===== src/rtl/imem_loader.sv =====
// rtl/imem_loader.sv - byte-stream instruction memory loader with core reset hold
module imem_loader #(
   parameter int MAX_WORDS  = 16,
   parameter int ADDR_WIDTH = 32
) (
   input  logic                  clk,
   input  logic                  rst_n,
   input  logic                  start,
   input  logic [7:0]            in_data,
   input  logic                  in_valid,
   output logic                  in_ready,
   output logic                  wr_en,
   output logic [ADDR_WIDTH-1:0] wr_addr,
   output logic [31:0]           wr_data,
   output logic [15:0]           words_loaded,
   output logic                  busy,
   output logic                  done,
   output logic                  error,
   output logic                  cpu_rst_n
);

   typedef enum logic [2:0] {
      S_IDLE,
      S_LEN_LO,
      S_LEN_HI,
      S_DATA,
      S_WRITE,
      S_DONE,
      S_ERROR
   } state_t;

   state_t      state;
   state_t      state_nxt;
   logic [15:0] n_words;
   logic [1:0]  byte_idx;
   logic        xfer;
   logic [15:0] len_full;

   assign xfer     = in_valid & in_ready;
   // Length as it will be once the high byte in flight is latched.
   assign len_full = {in_data, n_words[7:0]};

   // State register.
   always_ff @(posedge clk or negedge rst_n) begin
      if (!rst_n) begin
         state <= S_IDLE;
      end else begin
         state <= state_nxt;
      end
   end

   // Next-state and status outputs; every output is a pure function of state.
   always_comb begin
      state_nxt = state;
      in_ready  = 1'b0;
      wr_en     = 1'b0;
      busy      = 1'b0;
      done      = 1'b0;
      error     = 1'b0;
      cpu_rst_n = 1'b0;
      case (state)
         S_IDLE: begin
            if (start) state_nxt = S_LEN_LO;
         end
         S_LEN_LO: begin
            in_ready = 1'b1;
            busy     = 1'b1;
            if (in_valid) state_nxt = S_LEN_HI;
         end
         S_LEN_HI: begin
            in_ready = 1'b1;
            busy     = 1'b1;
            if (in_valid) begin
               if (len_full == 16'd0)                   state_nxt = S_DONE;
               else if (len_full > 16'(MAX_WORDS))      state_nxt = S_ERROR;
               else                                     state_nxt = S_DATA;
            end
         end
         S_DATA: begin
            in_ready = 1'b1;
            busy     = 1'b1;
            if (in_valid && byte_idx == 2'd3) state_nxt = S_WRITE;
         end
         S_WRITE: begin
            wr_en = 1'b1;
            busy  = 1'b1;
            if (words_loaded + 16'd1 == n_words) state_nxt = S_DONE;
            else                                 state_nxt = S_DATA;
         end
         S_DONE: begin
            done      = 1'b1;
            cpu_rst_n = 1'b1;
            if (start) state_nxt = S_LEN_LO;
         end
         S_ERROR: begin
            error = 1'b1;
            if (start) state_nxt = S_LEN_LO;
         end
         default: state_nxt = S_IDLE;
      endcase
   end

   // Datapath: length capture, little-endian word assembly, address and count.
   always_ff @(posedge clk or negedge rst_n) begin
      if (!rst_n) begin
         n_words      <= 16'd0;
         byte_idx     <= 2'd0;
         wr_addr      <= '0;
         wr_data      <= 32'd0;
         words_loaded <= 16'd0;
      end else begin
         case (state)
            S_IDLE, S_DONE, S_ERROR: begin
               if (start) begin
                  words_loaded <= 16'd0;
                  wr_addr      <= '0;
                  byte_idx     <= 2'd0;
               end
            end
            S_LEN_LO: begin
               if (xfer) n_words[7:0] <= in_data;
            end
            S_LEN_HI: begin
               if (xfer) n_words[15:8] <= in_data;
            end
            S_DATA: begin
               if (xfer) begin
                  wr_data[{byte_idx, 3'b000} +: 8] <= in_data;
                  byte_idx                         <= byte_idx + 2'd1;
                  // Address is set from the count of completed words, so it
                  // never runs past the last word written.
                  if (byte_idx == 2'd3) wr_addr <= ADDR_WIDTH'(words_loaded) << 2;
               end
            end
            S_WRITE: begin
               words_loaded <= words_loaded + 16'd1;
            end
            default: ;
         endcase
      end
   end

endmodule


===== config.mk =====
export PLATFORM = asap7
export DESIGN_NAME = imem_loader
export DESIGN_NICKNAME = d
export VERILOG_FILES = /design/src/rtl/imem_loader.sv
export SDC_FILE = /design/constraint.sdc
export NUM_CORES = 1
export LEC_CHECK = 0
export BUFFER_PORTS_ARGS = -buffer_cell BUFx4_ASAP7_75t_R
export CORE_ASPECT_RATIO = 0.6
export CORE_MARGIN = 2
export CORE_UTILIZATION = 57
export CORNER = WC
export DETAILED_ROUTE_END_ITERATION = 7
export PLACE_DENSITY = 0.82
export SLEW_MARGIN = 20
export SYNTH_ARGS = -nofsm -noshare
export SYNTH_HDL_FRONTEND = slang
export SYNTH_SLANG_ARGS = --single-unit

===== constraint.sdc =====
# times in ps, capacitances in fF
create_clock -name clk -period 735 [get_ports clk]
set_input_delay 220.5 -clock clk [delete_from_list [all_inputs] [get_ports clk]]
set_output_delay 220.5 -clock clk [all_outputs]
set_load 5 [all_outputs]

* Word level (Yosys, flattened, before mapping)
Index checks and enable logic that the tools add are counted.
** Storage, ports and cells
- Bits of input ports :: 12
- Bits in registers :: 101
** Operators by class
- Muxes and demuxes :: 23
- Shift-type cells :: 2
- Magnitude comparators :: 1
- Bitwise logic cells :: 1
- Reductions and logical operators :: 15
- Add/subtract/negate cells :: 3
- Equality and inequality tests :: 14
** Operators by type and width (count)
- $mux 32 :: 3
- $pmux 32 s2 :: 1
- $bwmux 32 :: 1
- $pmux 16 s2 :: 1
- $shift 8x7->32 const A :: 1
- $shiftx 8x7->32 :: 1
- $mux 3 :: 7
- $add 16x1->16 const B :: 1
- $eq 16x16->1 :: 1
- $gt 16x5->1 const B :: 1
- $logic_not 16->1 :: 1
- $mux 16 :: 1
- $pmux 3 s5 :: 1
- $ne 2x2->1 const B :: 5
- $eq 3x3->1 const B :: 3
- $reduce_and 2->1 :: 4
- $reduce_and 4->1 :: 2
- $neg 5->7 :: 1
- $eq 3x2->1 const B :: 2
- $reduce_or 3->1 :: 2
- $mux 1 :: 5
- $mux 2 :: 2
- $pmux 2 s2 :: 1
- $reduce_bool 2->1 :: 2
- 9 further kinds :: 9

* Depth between registers and ports, before layout
Gate-level depths: netlist of the first run.
- Depth in word-level cells :: 6
- Mapped depth :: 9
- Mapped depth without buffers :: 6

* Least setup slack after synthesis of the first run
Ideal clock, no wire load.
- Path type :: reg2out
- From :: register state[1]
- To :: output wr_en
- Buffers on the path :: 2
- Required time :: 514.5 ps
- Path slack :: 186.2 ps
- Arrival :: 328.3 ps
- Stages on the path, launching flop included :: 6
- Cell sequence :: DFFASRHQNx1 -> INVx1 -> OR3x1 -> BUFx2 -> INVx1 -> BUFx3
** On the way
- Word-level cells in the longest chain between the ends :: 2
** RTL lines
- start, declared :: RTL line 32 : state_t state;
- start signal, assigned :: RTL line 48 : state <= state_nxt;
- $eq 3x3->1 :: RTL line 61 : case (state)
- $mux 1 :: RTL line 61
- end, declared :: RTL line 12 : output logic wr_en,
No other way between the ends.

* Worst setup path after layout of the first run
- From :: register state[0]
- To :: output wr_en
Same word-level chain as after synthesis.

==> results of run 1 <==
[routing by layer]
| metal | wire [um] | part of all wire (%) | vias up | track usage (%) |
|---|---|---|---|---|
| M1 | - | - | 1788 | - |
| M4 | 216 | 14 | 69 | 3.15 |
| M5 | 56 | 3.7 | 0 | 2.15 |
| M6 | 0 | 0 | 0 | 0 |
| M7 | 0 | 0 | - | 0 |
| M2 | 550 | 37 | 2746 | 19.5 |
| M3 | 681 | 45 | 437 | 14.6 |
[worst max-delay path, cell delays in order (launching register included)]
cell and delay (ps):
DFFASRHQNx1_ASAP7_75t_R 135, INVx1_ASAP7_75t_R 59, OR3x1_ASAP7_75t_R 95, INVx1_ASAP7_75t_R 34, BUFx4_ASAP7_75t_R 51
[state kept, by name, summed over array words and instances (netlist names)]
name,count
n_words,16
state,3
byte_idx,2
words_loaded,16
wr_addr,16
wr_data,32
[power by group]
part           total [mW]  leakage, nW  switching (mW)  internal [mW]
Clock              0.0694         32.4          0.0351         0.0343
Combinational       0.281          638           0.147          0.134
Sequential          0.173          190          0.0315          0.141
[final cells by class]
class | count | area (sq um)
Tap cell | 60 | 1.75
Clock buffer | 13 | 1.68
Timing Repair Buffer | 88 | 9.24
Sequential cell | 85 | 32.2
Clock inverter | 2 | 0.160
Fill cell | 599 | 32.6
Inverter | 83 | 3.63
Multi-Input combinational cell | 267 | 28.4
Tie cell | 101 | 4.42
[kinds of logic (layout without fill, tap and decap cells)]
family,Yosys count,after routing,share of synthesized area (%)
compound gates,148,148,23.1
buf+inv,133,186,11.4
simple gates,100,100,14.0
flops,85,85,47.0
xor+xnor,18,18,4.23
other cells,2,101,0.128
fa+ha+maj,1,1,0.191
[metrics by stage]
stage               hold WS (ps)  util (%)  total power, mW
global route                86.1      71.4            0.540
detailed placement          84.6      69.3            0.455
finish                      83.9      71.4            0.523
floorplan                   79.6         -            0.398
CTS                         83.9      70.9            0.523
global placement            84.0      69.3            0.451
[path summary, 6_finish.rpt]
| check | startpoint | end | slack, ps |
|---|---|---|---|
| worst max-delay path | state[0] | wr_en | 45 |
| worst min-delay path | wr_addr[11] | wr_addr[11] | 84 |
| worst max register to register | words_loaded[2] | state[1] | 132 |
| worst min register to register | wr_addr[11] | wr_addr[11] | 84 |
| max in group asynchronous | rst_n | wr_addr[5] | 400 |
| min in group asynchronous | rst_n | wr_data[21] | 134 |
[synthesized netlist by cell type, types with 5 or more instances]
cell                     instances  area share [%]
NOR2x1_ASAP7_75t_R              23             2.9
OAI22x1_ASAP7_75t_R             18             3.8
OR4x1_ASAP7_75t_R                7             1.0
NAND2x1_ASAP7_75t_R             18             2.3
OR3x1_ASAP7_75t_R               11             1.4
AND4x1_ASAP7_75t_R               5            0.74
INVx1_ASAP7_75t_R               83             5.3
AND2x2_ASAP7_75t_R               6            0.77
DFFASRHQNx1_ASAP7_75t_R         85              47
AO21x1_ASAP7_75t_R              62             7.9
XNOR2x2_ASAP7_75t_R             11             2.6
XOR2x2_ASAP7_75t_R               6             1.4
OA21x2_ASAP7_75t_R              44             6.6
AND3x1_ASAP7_75t_R               8             1.0
BUFx3_ASAP7_75t_R                5            0.64
OAI21x1_ASAP7_75t_R              8             1.4
OR5x1_ASAP7_75t_R                8             1.4
BUFx2_ASAP7_75t_R               39             4.1
BUFx6f_ASAP7_75t_R               6             1.3
==> impl_summary.md, run 1 <==
Outcome
The run finished with clean final reports.

Clocking
After clock tree synthesis, the clock-pin slew on the worst setup and hold paths is 39 ps. The count of cells resized by post-cts repair is 0. The root buffer cell is BUFx4_ASAP7_75t_R. TritonCTS built the clock tree. The number of buffers added by the clock tree synthesis step is 9. The setup fix buffers added after clock tree synthesis is 0. The sink count of the clock tree is 85.

For the worst-skew pair, the clock arrives at the later sink with an insertion delay of 94 ps. In this run the number of H-tree levels came out at 3. The buffer levels on the longest clock path is 2. The number of buffers inserted for hold repair after clock tree synthesis is 0.

Placement
The placed instance count is 682. The setup slack at placement is 116 ps. The HPWL after detailed placement is 1.14 mm. In this run the cell area measured after placement is 79.1 sq um. Routability-driven placement finished with a final weighted congestion of 0.597. The count of buffers added on input and output ports is 81.

Critical path
Measured in cells, the most critical reg-to-reg path has a length of 6. At the worst endpoint, the required time is 515 ps. The class of the most critical setup path is reg -> out. At the worst endpoint, the arrival time is 470 ps. The type of element launching the critical path is a flop. The capturing element type of the critical path is an output port. Of all nets on the critical path, the largest fanout is 9.

STA
Setup violations remaining at the end of the flow were counted as 0. The tightest slew margin relative to the limit is 25.9%. Setup repair after global routing left no endpoint under its margin.

Derived from the worst setup path, the maximum achievable clock frequency is 1450 MHz. The final cycle utilization of the critical path is 93.9%. The final count of hold timing violations is 0. For the final routed database, the setup TNS stands at 0 ps. Setup slack closes at 44.7 ps.

The number of max-slew violations in the final report was 0. The clock period minus final worst setup slack is 690 ps. The worst-margin pin slew is 237 ps. For the final database, setup skew stands at 6.13 ps.

Final layout
Relative to the synthesized area, the layout overhead comes to 19.0%. The finished layout cell area is 81.5 sq um. The diode insertion count for antenna repair is 0. The proportion of layout cells with a drive suffix above 1 is 29.0%.

Leaving out fill and tap cells, the most frequent cell in the layout is BUFx4_ASAP7_75t_R. The library cells used most frequently in the layout, excluding fill and tap cells, are 90 x BUFx4_ASAP7_75t_R, 85 x DFFASRHQNx1_ASAP7_75t_R, 85 x TIEHIx1_ASAP7_75t_R. The count of cells in the finished layout, fillers not included, comes to 699. The total number of nets in the final design is 647.

Yosys
For this run, the leading register cell type out of synthesis is DFFASRHQNx1_ASAP7_75t_R. The warning count from the yosys run is 1. Synthesis instantiated 38 different standard cells from the library. After synthesis the cells add up to 68.5 sq um. The number of instances in the synthesized netlist is 487.

Counting flops and latches in the post-synthesis netlist gives 85. Counting flops with an async set or reset pin after synthesis yields a share of 100%. The share of the yosys chip area belonging to registers is 47.0%. A synthesized cell averages 0.141 sq um.

Floorplanning
After floorplanning, the core was divided into 30 placement rows. The effective utilization at floorplan is 60.0%. The floorplan step set the die width to 18.2 um.

In this run the vertical extent of the chip is 12.5 um. The I/O pin count is 98. The die covers 227 sq um. The area of the placeable core is 114 sq um.

Power
For this design the ratio of total power to cell area is 6420 nW/um^2. For this design the static power due to leakage is 861 nW. Across the VDD grid, the largest voltage drop is 0.00238 V.

Detailed routing
The detail route stage leaves a number of antenna-violating nets equal to 0. The number of violations reported at the end of detailed-routing iteration 0 is 81. The via count is 5040.

Wires add up to 1.51 mm. The total iterations of the first detailed-routing run is 4. Dividing the detail-routed wire length by the instance count gives 2.15 um.

After detailed routing, the number of vias per cell comes to 7.21. The residual DRC count is 0.

Job
The max capacitance violation total is 0.

Global routing
The number of global-route vias before repair is 4398. Global routing used 8.04% of the available tracks across all layers. The largest net degree at the start of global routing is 69. The total overflow left after global routing is 0.

The wire length of the first global-routing pass is 2.34 mm.

Worst hold path
The number of cells on the worst hold path is 1. The worst hold path class is reg -> reg.
Note: power is estimated with default switching activity, not from simulation.
==> run 2: changes to the inputs <==
--- a/config.mk
+++ b/config.mk
@@ -12,6 +12,7 @@
 export CORNER = WC
 export DETAILED_ROUTE_END_ITERATION = 7
 export PLACE_DENSITY = 0.82
+export RECOVER_POWER = 25
 export SLEW_MARGIN = 20
 export SYNTH_ARGS = -nofsm -noshare
 export SYNTH_HDL_FRONTEND = slang
==> run 2 against run 1 <==
  * Setup slack improved by 0.41 ps
  * Sequential share of layout area increased by 0.23 points
  * Sequential power about the same
  * Combinational power about the same
  * Final area decreased by 0.57%
  * Global-route usage unchanged
  * Power about the same
  * Via count decreased by 0.79%
  * Die area unchanged
  * Fmax about the same
  * Clock-buffer cell count unchanged
==> impl_summary.md, run 2 (synthesized netlist as in run 1, its figures left out) <==
Critical path
The longest individual stage delay on the worst path came to 134 ps (about the same). The cell with the most instances on the worst path is INVx1_ASAP7_75t_R. STA classifies the critical path endpoint as an output port. The worst setup slack for register-to-register paths is 132 ps (about the same).

The worst setup path is launched from a flop. The length in cells of the worst reg-to-reg path came to 6 (unchanged). The data required time at the worst endpoint is 515 ps (about the same).

The total buffers and inverters traversed by the critical path is 3 (unchanged). The critical path is of the reg -> out type. The arrival time at the worst endpoint is 469 ps (about the same).

For this design, the slowest cell found on the critical path is DFFASRHQNx1_ASAP7_75t_R. Among cell families on the critical path, the largest total delay comes from buffers and inverters. The signal on the critical path passes through INVx1 -> OR3x1 -> INVx1 -> BUFx4. The worst register-to-register path begins at words_loaded[1]. In this run the critical register-to-register path is captured at state[1]. The largest fanout on the critical path came to 9 (unchanged).

Power
The maximum VDD drop is 0.00238 V (+0.18%). The power density over the cells is 6450 nW/um^2 (+0.54%). The internal power contribution is 0.308 mW (-0.18%).

The switching power total is 0.214 mW (+0.19%). The static leakage was 849 nW (-1.3%). The clock network fraction of design power is 13.3% (about the same). The sequential power share was 33.0% (about the same). The fraction of power consumed by combinational cells is 53.6% (about the same). The switching share of power came to 40.9% (+0.091 points). The overall power after layout came to 0.523 mW (about the same).

Clocking
The clock-pin slew reported for the worst setup and hold paths after clock tree synthesis came to 39 ps (about the same). The sink count of the clock tree is 85 (unchanged). The number of buffers inserted for hold repair after clock tree synthesis came to 0 (unchanged). CTS placed an instance of BUFx4_ASAP7_75t_R at the clock tree root. The total number of H-tree levels is 3 (unchanged). The buffer levels on the longest clock path was 2 (unchanged).

The clock latency at the later pin of the worst-skew pair is 94 ps (about the same). The count of cells resized by post-cts repair is 0 (unchanged). The setup fix buffers added after clock tree synthesis was 0 (unchanged). TritonCTS built the clock tree. The number of buffers added by the clock tree synthesis step was 9 (unchanged).

Detailed routing
The total iterations of the first detailed-routing run is 4 (unchanged). The wire length per cell after detailed routing is 2.16 um (+0.33%). The total detailed-routing wirelength is 1.51 mm (+0.33%). The via count was 5000 (-0.79%). The via-per-instance ratio is 7.15 (-0.79%).

The sum of M4 wire segment lengths after detailed routing came to 218 um (+0.93%). The length of routed M3 wiring is 686 um (+0.73%). The number of routed nets with antenna violations is 0 (unchanged). The sum of routed wire segments on M2 came to 548 um (-0.36%).

The residual DRC count was 0 (unchanged). The number of violations reported at the end of detailed-routing iteration 0 is 86 (+6.2%).

STA
The worst-margin pin slew is 235 ps (-1.78 ps). The tightest slew margin relative to the limit is 26.5% (+0.56 points). The final count of hold timing violations is 0 (unchanged). The final cycle utilization of the critical path was 93.9% (about the same). The number of failing setup endpoints in the final timing report is 0 (unchanged). The setup TNS is 0 ps (unchanged). The smallest hold slack is 83.9 ps (-0.0307 ps).

The maximum achievable frequency came to 1450 MHz (about the same). The clock period minus final worst setup slack is 690 ps (-0.415 ps). The worst setup margin is 45.1 ps (+0.415 ps). The number of max-slew violations in the final report was 0 (unchanged). Setup repair after global routing left no endpoint under its margin.

The final setup skew is 6.29 ps (+0.162 ps).

Final layout
The number of standard cells in the layout, taps in and fillers out is 699 (unchanged). The proportion of layout cells with a drive suffix above 1 is 29.0% (unchanged). The diode insertion count for antenna repair is 0 (unchanged). The finished layout cell area is 81.1 sq um (-0.57%). wr_data holds more flip-flops than any other register. The final cell utilization of the core is 71.0% (-0.41 points). The growth of design area from synthesis to finish is 18.3%. In the layout the commonest cells are 89 x BUFx4_ASAP7_75t_R, 85 x DFFASRHQNx1_ASAP7_75t_R, 85 x TIEHIx1_ASAP7_75t_R.

The flip-flop count of the largest register after layout is 32 (unchanged). The library cell used most frequently in the layout, excluding fill and tap cells, is BUFx4_ASAP7_75t_R. The total number of nets in the final design is 647 (unchanged).

Outcome
The run finished with clean final reports.

Global routing
The final global-route overflow total is 0 (unchanged). The largest net degree at the start of global routing is 69 (unchanged). The overall global routing resource usage was 8.04% (unchanged). The number of global-route vias before repair is 4398 (unchanged). The wire length of the first global-routing pass came to 2.34 mm (unchanged).

Placement
The count of buffers inserted at the top-level ports is 81 (unchanged). The setup slack at placement is 116 ps (unchanged). The HPWL after detailed placement is 1.14 mm (unchanged). The routability congestion estimate came to 0.597 (unchanged). The post-placement cell area is 79.1 sq um (unchanged). The placed instance count is 682 (unchanged).

Floorplanning
The row count came to 30 (unchanged). The I/O pin count is 98 (unchanged). The area of the placeable core is 114 sq um (unchanged). The width of the die is 18.2 um (unchanged).

The effective utilization at floorplan came to 60.0% (unchanged). The area of the die is 227 sq um (unchanged). The die height came to 12.5 um (unchanged).

Worst hold path
The worst hold path class is reg -> reg. The number of cells on the worst hold path is 1 (unchanged). The hold path startpoint is wr_addr[11]. The destination of the worst hold path is wr_addr[11].

Job
The max capacitance violation total is 0 (unchanged).
[run 2: area by class of cell]
| type | count | area (sq um) |
|---|---|---|
| multi-input cells | 267 | 28.4 |
| fillers | 604 | 33.1 |
| well taps | 60 | 1.75 |
| tie cells | 101 | 4.42 |
| clock inverters | 2 | 0.160 |
| flip-flops and latches | 85 | 32.2 |
| repair buffers | 88 | 8.78 |
| clock buffers | 13 | 1.68 |
| inverters | 83 | 3.63 |
[run 2: worst max-delay path by stage]
stage              from          end  slack, ps  cells past startpoint
2_1_floorplan  state[1]        wr_en        186                      5
3_3_place_gp   in_valid  wr_data[13]        125                      6
3_5_place_dp   in_valid  wr_data[11]        116                      6
4_1_cts        state[0]        wr_en         50                      4
5_1_grt        state[0]        wr_en         25                      4
6_report       state[0]        wr_en         45                      4
[run 2: power by group through the flow]
stage | registers (mW) | logic [mW] | clock network [mW]
6_report | 0.173 | 0.281 | 0.0697
5_1_grt | 0.175 | 0.292 | 0.0731
4_1_cts | 0.173 | 0.281 | 0.0697
3_5_place_dp | 0.175 | 0.280 | 0
3_3_place_gp | 0.174 | 0.277 | 0
2_1_floorplan | 0.164 | 0.234 | 0
[run 2: metal layers]
layer	global-route usage (%)	part of all wire, %
M2	19.5	36
M3	14.6	45
M4	3.15	14
M5	2.15	3.7
M6	0	0
M7	0	0
==> run 3: changes to the inputs <==
--- a/config.mk
+++ b/config.mk
@@ -11,6 +11,7 @@
 export CORE_UTILIZATION = 57
 export CORNER = WC
 export DETAILED_ROUTE_END_ITERATION = 7
+export GPL_TIMING_DRIVEN = 0
 export PLACE_DENSITY = 0.82
 export RECOVER_POWER = 25
 export SLEW_MARGIN = 20
==> run 3 against run 2 <==
  * Fmax down 2.2%
  * Wire length increased by 3.8%
  * Flip-flop and latch count unchanged
  * Sequential power shrank 5%
  * Non-clock buffer count is 48 higher
  * Clock power decreased by 11%
  * Critical path type unchanged
  * Sequential share of layout area shrank 1.8 points
  * Largest cell class unchanged
  * Largest power group unchanged
  * Utilization rose by 3.3 points
==> impl_summary.md, run 3 (synthesized netlist as in run 1, its figures left out) <==
STA
The tightest slew margin relative to the limit is 16.5% (-10 points). The final setup skew is 6.96 ps (+0.670 ps). The worst-margin pin slew is 267 ps (+32.0 ps). The setup TNS is 0 ps (unchanged).

The clock period minus final worst setup slack is 706 ps (+15.7 ps). The number of max-slew violations in the final report came to 0 (unchanged). Setup repair after global routing left no endpoint under its margin.

The number of failing setup endpoints in the final timing report was 0 (unchanged). The final count of hold timing violations was 0 (unchanged). The maximum achievable frequency is 1420 MHz (-2.2%). The final cycle utilization of the critical path came to 96.0% (+2.1 points).

Clocking
The number of buffers added by the clock tree synthesis step is 9 (unchanged). The number of buffers inserted for hold repair after clock tree synthesis is 0 (unchanged). The TritonCTS clock tree is built. The buffer levels on the longest clock path came to 2 (unchanged). The cell sitting at the root of the clock tree is a BUFx4_ASAP7_75t_R. The clock latency at the later pin of the worst-skew pair was 95 ps (about the same). The sink count of the clock tree was 85 (unchanged). The total number of H-tree levels is 3 (unchanged). The clock-pin slew reported for the worst setup and hold paths after clock tree synthesis came to 39 ps (about the same).

Worst hold path
The destination of the worst hold path is wr_addr[10]. The tightest min-delay check is of the reg -> reg type. The worst hold path begins at wr_addr[10]. The number of cells on the worst hold path was 1 (unchanged).

Global routing
The wire length of the first global-routing pass was 2.45 mm (+4.6%). The number of global-route vias before repair is 4604 (+4.7%). The overall global routing resource usage is 8.44% (+0.39 points). The largest net degree at the start of global routing is 86 (+25%). The final global-route overflow total is 0 (unchanged).

Final layout
The total number of nets in the final design came to 695 (+7.4%). The flip-flop count of the largest register after layout is 32 (unchanged). The library cell used most frequently in the layout, excluding fill and tap cells, is BUFx4_ASAP7_75t_R. The final cell utilization of the core came to 74.3% (+3.3 points).

Leaving out fill and tap cells, the most frequent cells in the layout are 89 x BUFx4_ASAP7_75t_R, 85 x DFFASRHQNx1_ASAP7_75t_R, 85 x TIEHIx1_ASAP7_75t_R. The fill cell total of the finished layout is 596 (-1.3%). The growth of design area from synthesis to finish is 23.8%. The diode insertion count for antenna repair was 0 (unchanged). The register with the most flip-flops is wr_data. The proportion of layout cells with a drive suffix above 1 is 34.1% (+5.2 points).

Critical path
The critical path goes through BUFx2 -> INVx2 -> OR3x1 -> BUFx2 -> INVx1 -> BUFx6f -> BUFx4. The arrival time at the worst endpoint is 485 ps (+16 ps). The endpoint of the most critical register-to-register path is state[1]. The type of element launching the critical path is a flop. The length in cells of the worst reg-to-reg path is 7 (+1). By startpoint and endpoint, the worst setup path is classified as reg -> out. In this run the critical register-to-register path is launched from words_loaded[6].

On the critical path, the stage with the largest delay is an instance of DFFASRHQNx1_ASAP7_75t_R. The data required time at the worst endpoint is 515 ps (about the same). By instance count, the cell type seen most on the critical path is BUFx2_ASAP7_75t_R. The worst setup slack for register-to-register paths is 139 ps (+6 ps). The capturing element type of the critical path is an output port. The longest individual stage delay on the worst path is 86 ps (-48 ps). The largest fanout on the critical path is 10 (+1).

Floorplanning
The I/O pin count is 98 (unchanged). The row count is 30 (unchanged). The area of the placeable core was 114 sq um (unchanged). The die height is 12.5 um (unchanged).

The width of the die was 18.2 um (unchanged). The area of the die is 227 sq um (unchanged). The effective utilization at floorplan is 60.0% (unchanged).

Detailed routing
The top layer reached by signal wires is M5. The total iterations of the first detailed-routing run is 4 (unchanged). The sum of routed wire segments on M2 is 557 um (+1.6%). The via-per-instance ratio is 7.00 (-2.1%).

The sum of M4 wire segment lengths after detailed routing is 243 um (+11%). The number of violations reported at the end of detailed-routing iteration 0 is 169 (+97%). The wire length per cell after detailed routing is 2.10 um (-2.8%). The length of routed M3 wiring came to 706 um (+2.9%). The residual DRC count was 0 (unchanged). The number of routed nets with antenna violations is 0 (unchanged). The total detailed-routing wirelength was 1.57 mm (+3.8%). The via count is 5223 (+4.5%).

Power
The power density over the cells is 6300 nW/um^2 (-2.4%). The static leakage is 951 nW (+12%). The switching power total is 0.219 mW (+2.5%).

The maximum VDD drop is 0.00279 V (+17%). The internal power contribution is 0.314 mW (+1.9%). The fraction of power consumed by combinational cells is 57.7% (+4.1 points). The switching share of power came to 41.0% (+0.14 points). The clock network fraction of design power is 11.6% (-1.7 points). The sequential power share is 30.7% (-2.3 points).

Outcome
The flow ran to the end, and the final reports show no timing, DRC or antenna violations.

Job
The max capacitance violation total is 0 (unchanged).

Placement
The count of buffers inserted at the top-level ports came to 81 (unchanged). The routability congestion estimate is 0.596 (-0.27%). The HPWL after detailed placement is 1.19 mm (+4.4%).
run 3: worst max-delay path by stage:
stage	startpoint	endpoint	slack [ps]	cells after the start
after floorplan	state[1]	wr_en	186	5
after global placement	state[1]	wr_en	109	6
after detailed placement	state[1]	wr_en	106	6
after CTS	state[0]	wr_en	6	7
after global routing	state[0]	wr_en	11	7
final	state[0]	wr_en	29	7
run 3: power by group through the flow:
stage	combinational, mW	sequential (mW)	clock, mW
after floorplan	0.234	0.164	0
after global placement	0.300	0.166	0
after detailed placement	0.303	0.167	0
after CTS	0.304	0.165	0.0628
after global routing	0.320	0.166	0.0660
final	0.308	0.164	0.0620
run 3: timing repair:
| action | 4_1_cts | 5_1_grt |
|---|---|---|
| cloned | 0 | 0 |
| setup buffers | 0 | 3 |
| resized for setup | 1 | 2 |
| endpoints found under the hold margin | 0 | 0 |
| setup endpoints to repair | 1 | 1 |
run 3: layer usage:
metal  up-vias  GRT usage (%)
M6           0              0
M7           -              0
M4          68           3.39
M3         466           15.6
M5           0           2.30
M2        2805           20.1
M1        1884              -
run 3: worst max-delay path, delay by kind of cell, from the launching register on:
family | cells | cell delay [ps]
buffers and inverters | 6 | 256
flip-flops | 1 | 86
AND/OR/NAND/NOR | 1 | 47
run 3: stage by stage:
stage | setup slack, ps | std cells | area [sq um] | hold WS, ps | total power [mW]
2_1_floorplan | 186 | 586 | 72.9 | 79.6 | 0.398
3_3_place_gp | 109 | 727 | 82.9 | 82.6 | 0.466
3_5_place_dp | 106 | 727 | 82.9 | 83.0 | 0.471
4_1_cts | 5.83 | 741 | 84.5 | 82.2 | 0.532
5_1_grt | 10.7 | 746 | 84.9 | 86.2 | 0.552
6_report | 29.4 | 746 | 84.9 | 81.4 | 0.534
run 3: final cells by class:
| class | instances | area [sq um] | area share, % |
|---|---|---|---|
| inverter | 83 | 3.66 | 4.31 |
| buffer | 50 | 4.21 | 4.97 |
| timing repair buffer | 86 | 8.60 | 10.1 |
| clock inverter | 3 | 0.248 | 0.292 |
| multi-input combinational | 267 | 28.4 | 33.5 |
| clock buffer | 11 | 1.30 | 1.53 |
| tie | 101 | 4.42 | 5.21 |
| tap | 60 | 1.75 | 2.06 |
| sequential | 85 | 32.2 | 38.0 |
